This design was run with a modified .lib file in place of the original IHP SG13G2 PDK's. Gate delays, capacitances and power were changed (see the excerpt below), so these are not the results of the original IHP SG13G2. The PDK's .lef, .gds and wire RC files are unchanged.

[config.mk]
export PLATFORM = ihp-sg13g2
export DESIGN_NAME = alu_serial_seq
export DESIGN_NICKNAME = d
export VERILOG_FILES = /design/src/rtl/alu_serial_seq.sv
export SDC_FILE = /design/constraint.sdc
export NUM_CORES = 1
export LEC_CHECK = 0
export ABC_AREA = 1
export BUFFER_PORTS_ARGS = -buffer_cell sg13g2_buf_1
export CAP_MARGIN = 10
export CORE_MARGIN = 20
export CORE_UTILIZATION = 49
export CTS_CLUSTER_DIAMETER = 80
export CTS_CLUSTER_SIZE = 8
export DETAILED_ROUTE_END_ITERATION = 8
export HOLD_SLACK_MARGIN = 0.08
export LIB_FILES = /design/modified/sg13g2_stdcell_typ_1p20V_25C.lib
export PLACE_DENSITY_LB_ADDON = 0.3
export SLEW_MARGIN = 0
export SYNTH_ARGS = -nofsm -noshare
export SYNTH_HDL_FRONTEND = slang
export SYNTH_SLANG_ARGS = --single-unit
[constraint.sdc]
create_clock -name clk -period 1 [get_ports clk]
set_clock_uncertainty 0.15 [all_clocks]
set_input_delay 0.2 -clock clk [delete_from_list [all_inputs] [get_ports clk]]
set_output_delay 0.2 -clock clk [all_outputs]
set_load 0.1 [all_outputs]
[src/rtl/alu_serial_seq.sv]
// Bit-serial ALU sequencer: drives one external alu1 slice LSB-first, one bit per clock,
// chaining carry/borrow through a register and collecting the result in a shift register.
module alu_serial_seq #(
  parameter int unsigned WIDTH = 4
) (
  input  logic             clk,
  input  logic             rst,
  input  logic             start,
  input  logic [2:0]       op,
  input  logic [WIDTH-1:0] a_in,
  input  logic [WIDTH-1:0] b_in,
  output logic             ready,
  output logic             busy,
  output logic             done,
  output logic [WIDTH-1:0] result,
  output logic             carry_flag,
  output logic             zero_flag,
  output logic             slice_a,
  output logic             slice_b,
  output logic             slice_carry_in,
  output logic [2:0]       slice_select,
  input  logic             slice_out,
  input  logic             slice_carry_out
);

  localparam int unsigned CntW = (WIDTH > 2) ? $clog2(WIDTH) : 1;
  localparam logic [CntW-1:0] LastBit = CntW'(WIDTH - 1);

  localparam logic [2:0] OpSub = 3'd2;
  localparam logic [2:0] OpAdd = 3'd3;

  typedef enum logic [1:0] {StIdle, StRun, StDone} state_e;

  state_e           state_q;
  logic [2:0]       op_q;
  logic [WIDTH-1:0] a_q;
  logic [WIDTH-1:0] b_q;
  logic [WIDTH-1:0] res_q;
  logic             carry_q;
  logic [CntW-1:0]  cnt_q;
  logic [WIDTH-1:0] result_q;
  logic             carry_flag_q;

  always_ff @(posedge clk) begin
    if (rst) begin
      state_q      <= StIdle;
      op_q         <= 3'd0;
      a_q          <= '0;
      b_q          <= '0;
      res_q        <= '0;
      carry_q      <= 1'b0;
      cnt_q        <= '0;
      result_q     <= '0;
      carry_flag_q <= 1'b0;
    end else begin
      unique case (state_q)
        StIdle, StDone: begin
          if (start) begin
            op_q    <= op;
            a_q     <= a_in;
            b_q     <= b_in;
            res_q   <= '0;
            carry_q <= 1'b0;
            cnt_q   <= '0;
            state_q <= StRun;
          end else begin
            state_q <= StIdle;
          end
        end
        StRun: begin
          a_q     <= a_q >> 1;
          b_q     <= b_q >> 1;
          res_q   <= {slice_out, res_q[WIDTH-1:1]};
          carry_q <= slice_carry_out;
          cnt_q   <= cnt_q + 1'b1;
          if (cnt_q == LastBit) begin
            state_q      <= StDone;
            // The last bit is still in flight, so take it straight from the slice.
            result_q     <= {slice_out, res_q[WIDTH-1:1]};
            carry_flag_q <= ((op_q == OpAdd) || (op_q == OpSub)) & slice_carry_out;
          end
        end
        default: state_q <= StIdle;
      endcase
    end
  end

  always_comb begin
    ready          = (state_q != StRun);
    busy           = (state_q == StRun);
    done           = (state_q == StDone);
    result         = result_q;
    carry_flag     = carry_flag_q;
    zero_flag      = (result_q == '0);
    // Slice inputs come only from registers, so there is no loop through the slice.
    slice_a        = busy & a_q[0];
    slice_b        = busy & b_q[0];
    slice_carry_in = busy & carry_q;
    slice_select   = op_q;
  end

endmodule

[ihp-sg13g2_excerpts/config.mk]
# Some lines of ihp-sg13g2/config.mk
# A value set with ?= is a default, which the design's own settings replace.
export DONT_USE_CELLS += \
sg13g2_lgcp_1 \
sg13g2_sighold \
sg13g2_slgcp_1 \
sg13g2_dfrbp_2
export MIN_ROUTING_LAYER    ?= Metal2
export MAX_ROUTING_LAYER    ?= Metal5
[ihp-sg13g2_excerpts/tech.lef]
# Some lines of ihp-sg13g2/lef/sg13g2_tech.lef
LAYER Metal2
  TYPE ROUTING ;
  DIRECTION VERTICAL ;
  PITCH 0.48 ;
  WIDTH 0.20 ;
END Metal2
LAYER Metal3
  TYPE ROUTING ;
  DIRECTION HORIZONTAL ;
  PITCH 0.42 ;
  WIDTH 0.20 ;
END Metal3
LAYER Metal4
  TYPE ROUTING ;
  DIRECTION VERTICAL ;
  PITCH 0.48 ;
  WIDTH 0.20 ;
END Metal4
LAYER Metal5
  TYPE ROUTING ;
  DIRECTION HORIZONTAL ;
  PITCH 0.42 ;
  WIDTH 0.20 ;
END Metal5
# Some lines of ihp-sg13g2/lef/sg13g2_stdcell.lef
SITE CoreSite
  CLASS CORE ;
  SIZE 0.48 BY 3.78 ;
END CoreSite
[ihp-sg13g2_excerpts/setRC.tcl]
# Some lines of ihp-sg13g2/setRC.tcl
# kohm/um and pF/um, for estimates until the routed wires are extracted.
set_layer_rc -layer Metal2 -resistance 2.53519E-03 -capacitance 1.69121E-04
set_layer_rc -layer Metal3 -resistance 1.54329E-03 -capacitance 1.82832E-04
set_layer_rc -layer Metal4 -resistance 6.31424E-04 -capacitance 1.66454E-04
set_layer_rc -layer Metal5 -resistance 6.84051E-04 -capacitance 8.57431E-05
set_wire_rc -signal -resistance 2.07259E-03 -capacitance 1.73072E-04
set_wire_rc -clock -resistance 2.48603E-03 -capacitance 1.44812E-04
[ihp-sg13g2_excerpts/modified/cells.lib]
/* Modified .lib (not the original IHP SG13G2 values) */
/* An excerpt, not the whole library; the values are the modified ones that the flow read. Cells:
   for some kinds of gate, the type with the most total area after synthesis of run 1. Some cells of
   the worst setup path after layout of run 1 are included. Some of that path's arcs have their
   delay table, with only the index points near the path's slews and loads. Further tables are
   examples, with their first few index points only. Everything else is left out. */
/* /design/modified/sg13g2_stdcell_typ_1p20V_25C.lib (modified) */
library (sg13g2_stdcell_typ_1p20V_25C) {
  delay_model : table_lookup;
  capacitive_load_unit (1,pf);
  leakage_power_unit : "1pW";
  time_unit : "1ns";
  voltage_unit : "1V";
  input_threshold_pct_fall : 50;
  input_threshold_pct_rise : 50;
  nom_voltage : 1.2;
  output_threshold_pct_fall : 50;
  output_threshold_pct_rise : 50;
  slew_lower_threshold_pct_fall : 20;
  slew_lower_threshold_pct_rise : 20;
  slew_upper_threshold_pct_fall : 80;
  slew_upper_threshold_pct_rise : 80;
  power_lut_template (POWER_7x7ds1) {
    variable_1 : input_transition_time;
    variable_2 : total_output_net_capacitance;
  }
  lu_table_template (TIMING_DELAY_7x7ds1) {
    variable_1 : input_net_transition;
    variable_2 : total_output_net_capacitance;
  }
  power_lut_template (passive_POWER_7x1ds1) {
    variable_1 : input_transition_time;
  }
  cell (sg13g2_a21oi_1) {
    area : 9.072;
    cell_leakage_power : 161.413;
    pin (Y) {
      direction : "output";
      function : "!((A1*A2)+B1)";
      timing () {
        related_pin : "A1";
        timing_sense : negative_unate;
        timing_type : combinational;
        cell_rise (TIMING_DELAY_7x7ds1) {
          index_1 ("0.0186, 0.0966, 0.174");
          index_2 ("0.001, 0.0234");
          values ( \
            "0.0516012, 0.196573", \
            "0.0799126, 0.232278", \
            "0.0954103, 0.262297" \
          );
        }
      }
    }
    pin (A1) {
      direction : "input";
      capacitance : 0.00271253;
      rise_capacitance : 0.00268733;
      fall_capacitance : 0.00273773;
    }
    pin (A2) {
      direction : "input";
      capacitance : 0.00274454;
      rise_capacitance : 0.00278624;
      fall_capacitance : 0.00270284;
    }
    pin (B1) {
      direction : "input";
      capacitance : 0.00259046;
      rise_capacitance : 0.00265392;
      fall_capacitance : 0.00252701;
    }
  }
  cell (sg13g2_buf_8) {
    area : 23.5872;
    cell_leakage_power : 1302.26;
    pin (X) {
      direction : "output";
      function : "A";
      timing () {
        related_pin : "A";
        timing_sense : positive_unate;
        timing_type : combinational;
        cell_rise (TIMING_DELAY_7x7ds1) {
          index_1 ("0.0186, 0.0966");
          index_2 ("0.001, 0.1872");
          values ( \
            "0.0608987, 0.140295", \
            "0.10211, 0.182788" \
          );
        }
        cell_fall (TIMING_DELAY_7x7ds1) {
          index_1 ("0.0186, 0.0966");
          index_2 ("0.001, 0.1872");
          values ( \
            "0.0687145, 0.140157", \
            "0.109216, 0.181977" \
          );
        }
      }
    }
    pin (A) {
      direction : "input";
      capacitance : 0.00985065;
      rise_capacitance : 0.0100152;
      fall_capacitance : 0.00968613;
    }
  }
  cell (sg13g2_dfrbpq_1) {
    area : 48.9888;
    cell_leakage_power : 1199.71;
    pin (Q) {
      direction : "output";
      function : "IQ";
    }
    pin (CLK) {
      direction : "input";
      capacitance : 0.0026035;
      rise_capacitance : 0.00279119;
      fall_capacitance : 0.00238453;
      internal_power () {
        rise_power (passive_POWER_7x1ds1) {
          index_1 ("0.0186, 0.0966");
          values ( \
            "0.00695948, 0.00671611" \
          );
        }
      }
    }
    pin (D) {
      direction : "input";
      capacitance : 0.00133444;
      rise_capacitance : 0.00132496;
      fall_capacitance : 0.00134394;
    }
    pin (RESET_B) {
      direction : "input";
      capacitance : 0.00478146;
      rise_capacitance : 0.00479079;
      fall_capacitance : 0.00477368;
    }
    ff (IQ,IQN) {
      clear : "RESET_B'";
      clocked_on : "CLK";
      next_state : "D";
    }
  }
  cell (sg13g2_dfrbpq_2) {
    area : 50.8032;
    pin (Q) {
      direction : "output";
      function : "IQ";
      timing () {
        related_pin : "CLK";
        timing_sense : non_unate;
        timing_type : rising_edge;
        cell_fall (TIMING_DELAY_7x7ds1) {
          index_1 ("0.0186, 0.0966, 0.174");
          index_2 ("0.001, 0.0468");
          values ( \
            "0.200155, 0.275003", \
            "0.245248, 0.320009", \
            "0.275626, 0.350381" \
          );
        }
      }
    }
    pin (CLK) {
      direction : "input";
      capacitance : 0.00261232;
      rise_capacitance : 0.00280033;
      fall_capacitance : 0.00239297;
    }
    pin (D) {
      direction : "input";
      capacitance : 0.00133788;
      rise_capacitance : 0.00132853;
      fall_capacitance : 0.00134725;
    }
    pin (RESET_B) {
      direction : "input";
      capacitance : 0.00482288;
      rise_capacitance : 0.00483262;
      fall_capacitance : 0.00481476;
    }
    ff (IQ,IQN) {
      clear : "RESET_B'";
      clocked_on : "CLK";
      next_state : "D";
    }
  }
  cell (sg13g2_inv_1) {
    area : 5.4432;
    cell_leakage_power : 83.1642;
    pin (Y) {
      direction : "output";
      function : "!(A)";
      internal_power () {
        related_pin : "A";
        rise_power (POWER_7x7ds1) {
          index_1 ("0.0186, 0.0966, 0.174");
          index_2 ("0.001, 0.0234");
          values ( \
            "0.00103249, 0.00132772", \
            "0.00103219, 0.00116338", \
            "0.00115695, 0.0011255" \
          );
        }
      }
    }
    pin (A) {
      direction : "input";
      capacitance : 0.00324022;
      rise_capacitance : 0.0032987;
      fall_capacitance : 0.00318175;
    }
  }
  cell (sg13g2_inv_8) {
    area : 18.144;
    pin (Y) {
      direction : "output";
      function : "!(A)";
      timing () {
        related_pin : "A";
        timing_sense : negative_unate;
        timing_type : combinational;
        cell_rise (TIMING_DELAY_7x7ds1) {
          index_1 ("0.0186, 0.0966");
          index_2 ("0.001, 0.1872, 0.312");
          values ( \
            "0.0199247, 0.103246, 0.156258", \
            "0.0366605, 0.154958, 0.210114" \
          );
        }
      }
    }
    pin (A) {
      direction : "input";
      capacitance : 0.0253693;
      rise_capacitance : 0.0258229;
      fall_capacitance : 0.0249157;
    }
  }
  cell (sg13g2_nand2_1) {
    area : 7.2576;
    cell_leakage_power : 151.117;
    pin (Y) {
      direction : "output";
      function : "!(A*B)";
      internal_power () {
        related_pin : "B";
        rise_power (POWER_7x7ds1) {
          index_1 ("0.0186, 0.0966, 0.174");
          index_2 ("0.001, 0.0234, 0.039");
          values ( \
            "0.00149616, 0.00160932, 0.00159039", \
            "0.00137915, 0.00150491, 0.00150889", \
            "0.00146838, 0.00145761, 0.00148607" \
          );
        }
      }
    }
    pin (A) {
      direction : "input";
      capacitance : 0.0026262;
      rise_capacitance : 0.00266415;
      fall_capacitance : 0.00258824;
    }
    pin (B) {
      direction : "input";
      capacitance : 0.00271009;
      rise_capacitance : 0.00281739;
      fall_capacitance : 0.00260278;
    }
  }
  cell (sg13g2_nand2_2) {
    area : 10.8864;
    pin (Y) {
      direction : "output";
      function : "!(A*B)";
      timing () {
        related_pin : "B";
        timing_sense : negative_unate;
        timing_type : combinational;
        cell_fall (TIMING_DELAY_7x7ds1) {
          index_1 ("0.0186, 0.0966, 0.174");
          index_2 ("0.001, 0.0468");
          values ( \
            "0.0288442, 0.114539", \
            "0.0493257, 0.146332", \
            "0.0608246, 0.173465" \
          );
        }
      }
    }
    pin (A) {
      direction : "input";
      capacitance : 0.00508837;
      rise_capacitance : 0.00517264;
      fall_capacitance : 0.00500412;
    }
    pin (B) {
      direction : "input";
      capacitance : 0.00519895;
      rise_capacitance : 0.0054166;
      fall_capacitance : 0.00498129;
    }
  }
  cell (sg13g2_nor2_2) {
    area : 10.8864;
    pin (Y) {
      direction : "output";
      function : "!(A+B)";
      timing () {
        related_pin : "B";
        timing_sense : negative_unate;
        timing_type : combinational;
        cell_rise (TIMING_DELAY_7x7ds1) {
          index_1 ("0.0186, 0.0966");
          index_2 ("0.001, 0.0234");
          values ( \
            "0.0347882, 0.111235", \
            "0.0577751, 0.149231" \
          );
        }
      }
    }
    pin (A) {
      direction : "input";
      capacitance : 0.00481676;
      rise_capacitance : 0.00477881;
      fall_capacitance : 0.0048547;
    }
    pin (B) {
      direction : "input";
      capacitance : 0.00465159;
      rise_capacitance : 0.00477343;
      fall_capacitance : 0.00452973;
    }
  }
  cell (sg13g2_nor2b_1) {
    area : 9.072;
    cell_leakage_power : 149.797;
    pin (Y) {
      direction : "output";
      function : "!(A+!B_N)";
    }
    pin (A) {
      direction : "input";
      capacitance : 0.00242649;
      rise_capacitance : 0.00248783;
      fall_capacitance : 0.00236515;
    }
    pin (B_N) {
      direction : "input";
      capacitance : 0.00188072;
      rise_capacitance : 0.00190579;
      fall_capacitance : 0.00185566;
    }
  }
  cell (sg13g2_tiehi) {
    area : 7.2576;
    cell_leakage_power : 75.4859;
    pin (L_HI) {
      direction : "output";
      function : "1";
    }
  }
}
The following results are with the modified .lib, not the original.
---- Cells and area after synthesis of run 1, for the excerpt's cell types ----
cells by type
  cell type                      count  area (µm²)
  dfrbpq_1                       24     1,175.7
  nand2_1                        52     377.4
  inv_1                          30     163.3
  nor2b_1                        7      63.5
  buf_8                          2      47.2
  a21oi_1                        5      45.4
  inv_8                          1      18.1
  nand2_2                        1      10.9
  nor2_2                         1      10.9
  tiehi                          1      7.3
  types not in the excerpt (10)  48     464.5
  total                          172    2,384.1

---- Cell delays on the worst setup path of the routed design of run 1 ----
Loads are pin plus wire capacitance. Wire resistance can move a delay away from a plain table lookup.
start of the path
  kind .................................... register to output
  launch clock arrival .................... 0.2282 ns
arcs
  cell type  timing arc  edge in and out  input wire delay (ns)  slew at the input (ns)  fanout  load capacitance (pF)  cell delay (ns)  arrival at the output (ns)
  dfrbpq_2   CLK to Q    rise to fall     0.0000                 0.0702                  1       0.0277                 0.2732           0.5014
  inv_8      A to Y      fall to rise     0.0005                 0.0659                  2       0.0132                 0.0369           0.5388
  nand2_2    B to Y      rise to fall     0.0002                 0.0277                  5       0.0272                 0.0808           0.6198
  buf_8      A to X      fall to fall     0.0004                 0.0810                  4       0.0380                 0.1152           0.7354
  nor2_2     B to Y      fall to rise     0.0007                 0.0334                  1       0.0119                 0.0776           0.8137
  buf_8      A to X      rise to rise     0.0001                 0.0750                  1       0.1068                 0.1340           0.9478
end of the path
  data arrival time ....................... 0.9514 ns
  required time ........................... 0.6500 ns
  path slack .............................. -0.3014 ns

The following results are with the modified .lib, not the original.
==> results of run 1 <==
## Yosys cell counts (2+ instances only)
| cell type | number | area share (%) |
|---|---|---|
| inv_4 | 2 | 0.91 |
| buf_4 | 3 | 1.8 |
| nand2_1 | 52 | 16 |
| inv_1 | 30 | 6.8 |
| buf_8 | 2 | 2.0 |
| nor2b_1 | 7 | 2.7 |
| dfrbpq_1 | 24 | 49 |
| nand3_1 | 26 | 9.9 |
| nand2b_1 | 2 | 0.76 |
| nor2_1 | 7 | 2.1 |
| a21oi_1 | 5 | 1.9 |
| nand3b_1 | 4 | 2.1 |
## critical path: cells and delay by family, from the launching register on
family / cells / cell delay, ns
simple gates: 2 / 0.16
buf+inv: 3 / 0.29
flops: 1 / 0.27
## area by class of cell
type	instances	area share [%]
inverters	34	5.58
clock buffers	8	1.72
multi-input cells	107	25.4
flip-flops and latches	24	30.6
tie cells	24	4.46
repair buffers	76	32.2
## power groups by stage
stage / Clock (mW) / Combinational (mW) / Sequential, mW
floorplan: 0 / 0.180 / 0.902
global placement: 0 / 0.293 / 0.881
detailed placement: 0 / 0.305 / 0.883
CTS: 0.342 / 0.376 / 0.865
global route: 0.374 / 0.459 / 0.867
finish: 0.336 / 0.430 / 0.867
## per-layer routing
layer	vias to the layer above	part of all wire (%)	track usage, %
Metal3	96	37	9.31
Metal4	3	8.1	0
Metal2	680	54	19.0
Metal1	719	-	-
Metal5	-	0.32	0
## cells by family after synthesis
logic type	Yosys count
buffers and inverters	40
and+or+nand+nor	102
DFF	24
other	1
AOI/OAI and AO/OA	5
## state kept, by name, summed over array words and instances, names as in the netlist
signal	cells
carry_q	1
slice_select	3
state_q	2
result	4
a_q	4
cnt_q	2
carry_flag	1
b_q	4
res_q	3
## worst paths after layout
kind                   start   endpoint  slack, ns  cells past startpoint
hold / removal       a_in[0]     a_q[0]       0.11                      4
setup / recovery  state_q[1]    slice_b      -0.30                      5
setup reg to reg  state_q[1]     b_q[3]      -0.18                      9
hold reg to reg    result[2]  result[2]       0.22                      2
## stage by stage
stage,total power [mW],instances,hold slack [ns]
finish,1.63,273,0.108
global placement,1.17,242,0.179
global route,1.70,273,0.101
detailed placement,1.19,242,0.184
CTS,1.58,268,0.0980
floorplan,1.08,195,0.112
## what timing repair did
action                                  CTS  global route
pin swaps                                12             4
gates resized for setup                  26            15
endpoints found under the setup margin   33            39
hold buffers                             13             0
hold endpoints to repair                 13             0
setup buffers                             5             8
==> impl_metrics.yaml, run 1 <==
synth:
  synth-xor-area-share_pct: 0
  ys_ff_latch: 24
  synth.avg_cell_area_um2: 13.9
  ys_warn_count: 1
  synth_compound_area_share_pct: 1.90
  yosys_most_used_dff: "dfrbpq_1"
  yosys.area_share.simple_pct: 35.5
  synth-seq-area-share_pct: 49.3
  synth_cell_types: 20
  synth_comb_area_leader: "simple AND/OR/NAND/NOR gates"
  synth_mux_area_share_pct: 0
  synth_cells: 172
  netlist_area_um2: 2380
drt:
  drt_iter0_drc: 179
  routed_via_density: 5.49
  first_pass_iters: 4
  vias: 1498
  wl_metal3_um: 2450
  wire_per_inst_um: 24.0
  wl_metal2_um: 3550
  postRouteAntennaNets: 0
  wl_metal4_um: 528
  drc: 0
  routed_wirelength_um: 6550
critical_path:
  slowest_stage: "dfrbpq_2"
  crit_top_cell: "buf_8"
  critPathKind: "flop to output pin"
  worstSetupStartpointType: "flop"
  cpPeakStageDelay_ns: 0.27
  endpoint_kind: "output pin"
  crit_chain: "inv_8, nand2_2, buf_8, nor2_2, buf_8"
  critPathMaxFanout: 5
  arrival_ns: 0.95
  cp.required_ns: 0.65
final_layout:
  multiInputGateArea_um2: 992
  fin_util_pct: 87.9
  area_growth_pct: 63.7
  diodes: 0
  fillCellCount: 139
  drive_gt1_share_pct: 30.0
  final_common_cell: "nand2_1"
  nNetsFinal: 288
  seq_area_um2: 1190
  final_cell_mix: "nand2_1, inv_1, buf_1"
  stdcell_area_um2: 3900
floorplan:
  initial_utilization_pct: 53.7
  core-area_um2: 4440
  ios: 31
  rows: 17
  n_tap_cell: 0
  fp.dieW_um: 110
  die-height_um: 110
  die_area_um2: 12000
cts:
  clk_latency_ns: 0.24
  h-tree-depth: 2
  path_clk_slew_ns: 0.08
  clk_path_buf_depth: 2
  cts_sinks: 24
  cts_tree: "done"
  ctsRootBufferMaster: "buf_2"
  cts_inserted_buffers: 5
sta:
  max_freq_ghz: 0.768
  drv_fanout: 0
  min_period_over_period_pct: 130
  rsz0062_at_grt: "true"
  setup_tns_ns: -3.82
  fin_crit_ns: 1.30
  hold_violations: 0
  maxSlewHeadroom_pct: 92.7
  setup_viol: 31
  worst_slew_pin_slew_ns: 0.184
  setup_slack_ns: -0.301
  drv_slew: 0
worst_hold_path:
  hp-class: "input port to flop"
global_routing:
  grt_pass1_vias: 1406
  grt_pass1_wl_um: 9010
  grt_overflow: 0
  track_usage_pct: 6.74
  antenna_found_initial: 0
  grt_max_degree: 9
placed_design:
  dpl_cell_area_um2: 3230
  dp_hpwl_um: 3820
  portBuffers: 30
  gp_congestion: 0.521
  post-place-ws_ns: -0.0681
pwr:
  power_switching_uw: 479
  leakage_nw: 139
  power.share.switching_pct: 29.3
  internal-power_mw: 1.15
  clkPwrFrac_pct: 20.6
  pwr-share-comb_pct: 26.3
  power_frac_seq_pct: 53.1
  ir_worst_vdd_mv: 4.81
  pwr_density_cell_nw_per_um2: 418
status:
  violations: "negative setup slack"
  status: "finished, violations left"
flow_run:
  maxCapViolations: 0
No activity file was read; power rests on OpenSTA's default activity.
==> run 2: changes to the inputs <==
--- a/config.mk
+++ b/config.mk
@@ -8,8 +8,10 @@
 export ABC_AREA = 1
 export BUFFER_PORTS_ARGS = -buffer_cell sg13g2_buf_1
 export CAP_MARGIN = 10
+export CELL_PAD_IN_SITES_DETAIL_PLACEMENT = 0
+export CELL_PAD_IN_SITES_GLOBAL_PLACEMENT = 1
 export CORE_MARGIN = 20
-export CORE_UTILIZATION = 49
+export CORE_UTILIZATION = 37
 export CTS_CLUSTER_DIAMETER = 80
 export CTS_CLUSTER_SIZE = 8
 export DETAILED_ROUTE_END_ITERATION = 8
The following results are with the modified .lib, not the original.
==> run 2 against run 1 <==
The run still ends with negative setup slack unresolved. Fmax increased by 2.8%. Cell area decreased by 4.0%. Final cell count decreased by 2.9%. Wire length decreased by 29%. Clock power increased by 21%. Sequential cell count unchanged. Critical path type unchanged.
==> impl_metrics.yaml, run 2 (synthesized netlist as in run 1, its figures left out) <==
status:
  status: "finished, violations left"
  violations: "negative setup slack"
drt:
  wl_metal3_um: 1910
  wl_metal4_um: 45
  wire_per_inst_um: 17.6
  drt_iter0_drc: 36
  first_pass_iters: 4
  vias: 1205
  postRouteAntennaNets: 0
  routed_via_density: 4.55
  wl_metal2_um: 2710
  routed_wirelength_um: 4660
  drc: 0
placed_design:
  gp_congestion: 0.524
  portBuffers: 30
  dp_hpwl_um: 3520
  post-place-ws_ns: -0.0664
  dpl_cell_area_um2: 3170
critical_path:
  slowest_stage: "dfrbpq_2"
  cp_top_family: "buffers and inverters"
  cp.required_ns: 0.65
  cp_num_buf_inv: 4
  endpoint_kind: "output pin"
  cpPeakStageDelay_ns: 0.27
  crit_top_cell: "buf_8"
  crit_chain: "inv_8, buf_1, buf_8, nor2_2, buf_8"
  critPathKind: "flop to output pin"
  arrival_ns: 0.92
  worstSetupStartpointType: "flop"
  critPathMaxFanout: 7
final_layout:
  final_cell_mix: "nand2_1, inv_1, nand3_1, buf_1, tiehi"
  drive_gt1_share_pct: 28.3
  fin_util_pct: 62.2
  nNetsFinal: 280
  stdcell_area_um2: 3740
  diodes: 0
  area_growth_pct: 57.1
  final_common_cell: "nand2_1"
sta:
  rsz0062_at_grt: "true"
  hold_violations: 0
  fin_crit_ns: 1.27
  min_period_over_period_pct: 127
  drv_fanout: 0
  setup_viol: 30
  drv_slew: 0
  maxSlewHeadroom_pct: 92.6
  max_freq_ghz: 0.790
  setup_slack_ns: -0.266
  worst_slew_pin_slew_ns: 0.185
cts:
  ctsRootBufferMaster: "buf_4"
  h-tree-depth: 2
  cts_inserted_buffers: 5
  path_clk_slew_ns: 0.05
  cts_sinks: 24
  clk_latency_ns: 0.21
  cts_tree: "done"
  clk_path_buf_depth: 2
floorplan:
  n_tap_cell: 0
  initial_utilization_pct: 39.6
  die-height_um: 120
  rows: 20
  ios: 31
  fp.dieW_um: 120
  core-area_um2: 6020
  die_area_um2: 14500
global_routing:
  grt_overflow: 0
  grt_pass1_vias: 1224
  grt_max_degree: 9
  antenna_found_initial: 0
  track_usage_pct: 4.60
  grt_pass1_wl_um: 7290
pwr:
  pwr_density_cell_nw_per_um2: 438
  ir_worst_vdd_mv: 8.31
  leakage_nw: 258
worst_hold_path:
  hp-class: "input port to flop"
flow_run:
  maxCapViolations: 0
==> run 2: changes by cell type in the layout (fill, tap and decap cells not counted), sizes merged <==
| cell | change |
|---|---|
| buf | -3 |
| dlygate4sd3 | -5 |
==> run 2: per-layer routing <==
| layer | track usage, % | share of wire, % |
|---|---|---|
| Metal5 | 0 | 0 |
| Metal3 | 7.18 | 41 |
| Metal2 | 11.8 | 58 |
| Metal4 | 0 | 0.97 |
==> run 2: path summary, 6_finish.rpt <==
| path | slack [ns] | endpoint | startpoint | cells after the start |
|---|---|---|---|---|
| max reg2reg | -0.16 | a_q[1] | state_q[1] | 8 |
| max | -0.27 | done | state_q[1] | 5 |
| min reg2reg | 0.20 | result[2] | res_q[3] | 2 |
| min | 0.09 | a_q[0] | a_in[0] | 4 |
==> run 2: where the power goes <==
part | internal [mW] | total, mW | switching [mW]
clock | 0.196 | 0.406 | 0.209
sequential | 0.855 | 0.871 | 0.0158
combinational | 0.158 | 0.364 | 0.206
==> run 2: per-stage QoR <==
stage	TNS [ns]	total power [mW]	hold slack, ns	std cells
after floorplan	-1.74	1.08	0.112	195
after global placement	-0.159	1.17	0.179	238
after detailed placement	-0.488	1.17	0.180	238
after CTS	-2.99	1.63	0.0831	257
after global routing	-5.54	1.73	0.0904	265
final	-3.85	1.64	0.0887	265
==> run 2: final cells by class <==
| type | count | area [µm²] |
|---|---|---|
| multi-input cells | 107 | 963 |
| clock buffers | 8 | 94.3 |
| tie cells | 24 | 174 |
| fillers | 341 | 2280 |
| flip-flops and latches | 24 | 1190 |
| repair buffers | 68 | 1090 |
| inverters | 34 | 234 |
==> run 2: worst min-delay path, stage by stage <==
cell,delay [ns]
buf_1,0.06
inv_1,0.03
nand3_1,0.05
nor2b_1,0.08
==> run 2: timing repair <==
action,in CTS,in global routing
endpoints found under the setup margin,28,33
hold buffers,8,0
setup buffers,4,11
endpoints found under the hold margin,9,0
pin swaps,2,3
gates resized for setup,18,22
==> run 3: changes to the inputs <==
--- a/config.mk
+++ b/config.mk
@@ -6,15 +6,15 @@
 export NUM_CORES = 1
 export LEC_CHECK = 0
 export ABC_AREA = 1
-export BUFFER_PORTS_ARGS = -buffer_cell sg13g2_buf_1
 export CAP_MARGIN = 10
 export CELL_PAD_IN_SITES_DETAIL_PLACEMENT = 0
 export CELL_PAD_IN_SITES_GLOBAL_PLACEMENT = 1
 export CORE_MARGIN = 20
-export CORE_UTILIZATION = 37
+export CORE_UTILIZATION = 42
 export CTS_CLUSTER_DIAMETER = 80
 export CTS_CLUSTER_SIZE = 8
 export DETAILED_ROUTE_END_ITERATION = 8
+export DONT_BUFFER_PORTS = 1
 export HOLD_SLACK_MARGIN = 0.08
 export LIB_FILES = /design/modified/sg13g2_stdcell_typ_1p20V_25C.lib
 export PLACE_DENSITY_LB_ADDON = 0.3
The following results are with the modified .lib, not the original.
==> run 3 against run 2 <==
The run still ends with negative setup slack unresolved. Sequential cell count stayed put. Via count is 0.17% lower. Sequential share of layout area is 0.40 points lower. Worst hold slack better by 0.032 ns. Highest routed layer unchanged. Non-clock buffer count is 9 lower. Global-route usage is 0.40 points higher. Register-to-register slack hardly changed. Core utilization is 8.3 points higher.
==> impl_metrics.yaml, run 3 (synthesized netlist as in run 1, its figures left out) <==
placed_design:
  gp_congestion: 0.499
  portBuffers: 0
  dp_hpwl_um: 3480
critical_path:
  endpoint_kind: "output pin"
  critPathKind: "flop to output pin"
  reg2reg_from: "state_q[1]"
  crit_top_cell: "buf_8"
  arrival_ns: 0.92
  crit_chain: "inv_8, nand2_2, buf_8, nor2_2, buf_8"
  startpoint: "state_q[1]"
  cpPeakStageDelay_ns: 0.26
  critPathMaxFanout: 6
  cp.required_ns: 0.65
  worstSetupStartpointType: "flop"
  slowest_stage: "dfrbpq_2"
final_layout:
  nNetsFinal: 271
  fin_util_pct: 70.5
  final_common_cell: "nand2_1"
  final_cell_mix: "nand2_1, inv_1, nand3_1"
  drive_gt1_share_pct: 29.7
  area_growth_pct: 59.1
  diodes: 0
cts:
  cts_inserted_buffers: 5
  cts_tree: "done"
  clk_latency_ns: 0.21
  path_clk_slew_ns: 0.05
  cts_sinks: 24
  ctsRootBufferMaster: "buf_4"
  clk_path_buf_depth: 2
  h-tree-depth: 2
drt:
  drc: 0
  drt_iter0_drc: 54
  postRouteAntennaNets: 0
  routed_wirelength_um: 4890
  vias: 1203
  wire_per_inst_um: 19.1
  routed_via_density: 4.70
  first_pass_iters: 4
status:
  violations: "negative setup slack"
  status: "finished, violations left"
sta:
  max_freq_ghz: 0.787
  maxSlewHeadroom_pct: 92.4
  hold_violations: 0
  setup_viol: 26
  min_period_over_period_pct: 127
  drv_slew: 0
  worst_slew_pin_slew_ns: 0.190
  rsz0062_at_grt: "true"
  fin_crit_ns: 1.27
  drv_fanout: 0
  setup_tns_ns: -2.88
  setup_slack_ns: -0.270
global_routing:
  grt_pass1_vias: 1259
  antenna_found_initial: 0
  grt_pass1_wl_um: 7440
  track_usage_pct: 5.00
  grt_max_degree: 9
  grt_overflow: 0
pwr:
  power.share.switching_pct: 26.3
  pwr_density_cell_nw_per_um2: 442
  pwr-share-comb_pct: 23.5
  ir_worst_vdd_mv: 5.89
  power_frac_seq_pct: 51.9
  leakage_nw: 212
  power_switching_uw: 440
  clkPwrFrac_pct: 24.5
  internal-power_mw: 1.23
floorplan:
  core-area_um2: 5380
  fp.dieW_um: 115
  n_tap_cell: 0
  rows: 19
  die_area_um2: 13300
  ios: 31
  die-height_um: 115
  initial_utilization_pct: 44.3
flow_run:
  maxCapViolations: 0
worst_hold_path:
  hp-class: "input port to flop"
  hold_start: "rst"
==> run 3: cell count changes in the layout (fill, tap and decap cells not counted), sizes merged <==
cell,delta
dlygate4sd3,+9
buf,-18
==> run 3: routing by layer <==
metal	track usage (%)	wire, µm
Metal2	13.1	2830
Metal3	7.64	1950
Metal4	0	110
Metal5	0	0
==> run 3: through the flow <==
step	setup slack [ns]	total power [mW]	hold WS (ns)	instances	area [µm²]
after global routing	-0.332	1.76	0.130	256	3790
after floorplan	-0.541	1.08	0.112	195	2650
after CTS	-0.285	1.67	0.118	252	3650
after detailed placement	-0.0535	1.18	0.120	221	3050
final	-0.270	1.67	0.121	256	3790
after global placement	-0.0348	1.17	0.116	221	3050
==> run 3: worst paths after layout <==
path | endpoint | slack, ns | depth (start not counted)
hold reg to reg | result[2] | 0.20 | 2
hold / removal | b_q[1] | 0.12 | 6
setup / recovery | slice_b | -0.27 | 5
setup reg to reg | result[1] | -0.16 | 7
==> run 3: final cells by class <==
type / count / area, µm²
clock buffer: 8 / 94.3
fill: 256 / 1590
inverter: 34 / 218
multi-input combinational: 107 / 987
sequential: 24 / 1190
tie: 24 / 174
timing repair buffer: 59 / 1120
==> run 3: worst max-delay path, delay by kind of cell (launching register included) <==
kind | cells | cell delay [ns]
buffers and inverters | 3 | 0.28
and+or+nand+nor | 2 | 0.16
DFF | 1 | 0.26
==> run 3: power by group through the flow <==
stage | logic, mW | registers (mW) | clock network, mW
2_1_floorplan | 0.180 | 0.902 | 0
3_3_place_gp | 0.292 | 0.879 | 0
3_5_place_dp | 0.296 | 0.880 | 0
4_1_cts | 0.376 | 0.869 | 0.424
5_1_grt | 0.424 | 0.872 | 0.459
6_report | 0.394 | 0.870 | 0.411
==> run 3: what timing repair did <==
action                     in CTS  in global routing
setup endpoints to repair      33                 33
pin swaps                       7                 11
hold buffers                   17                  0
setup buffers                   6                  6
gates resized for setup        29                 17
hold endpoints to repair       22                  0
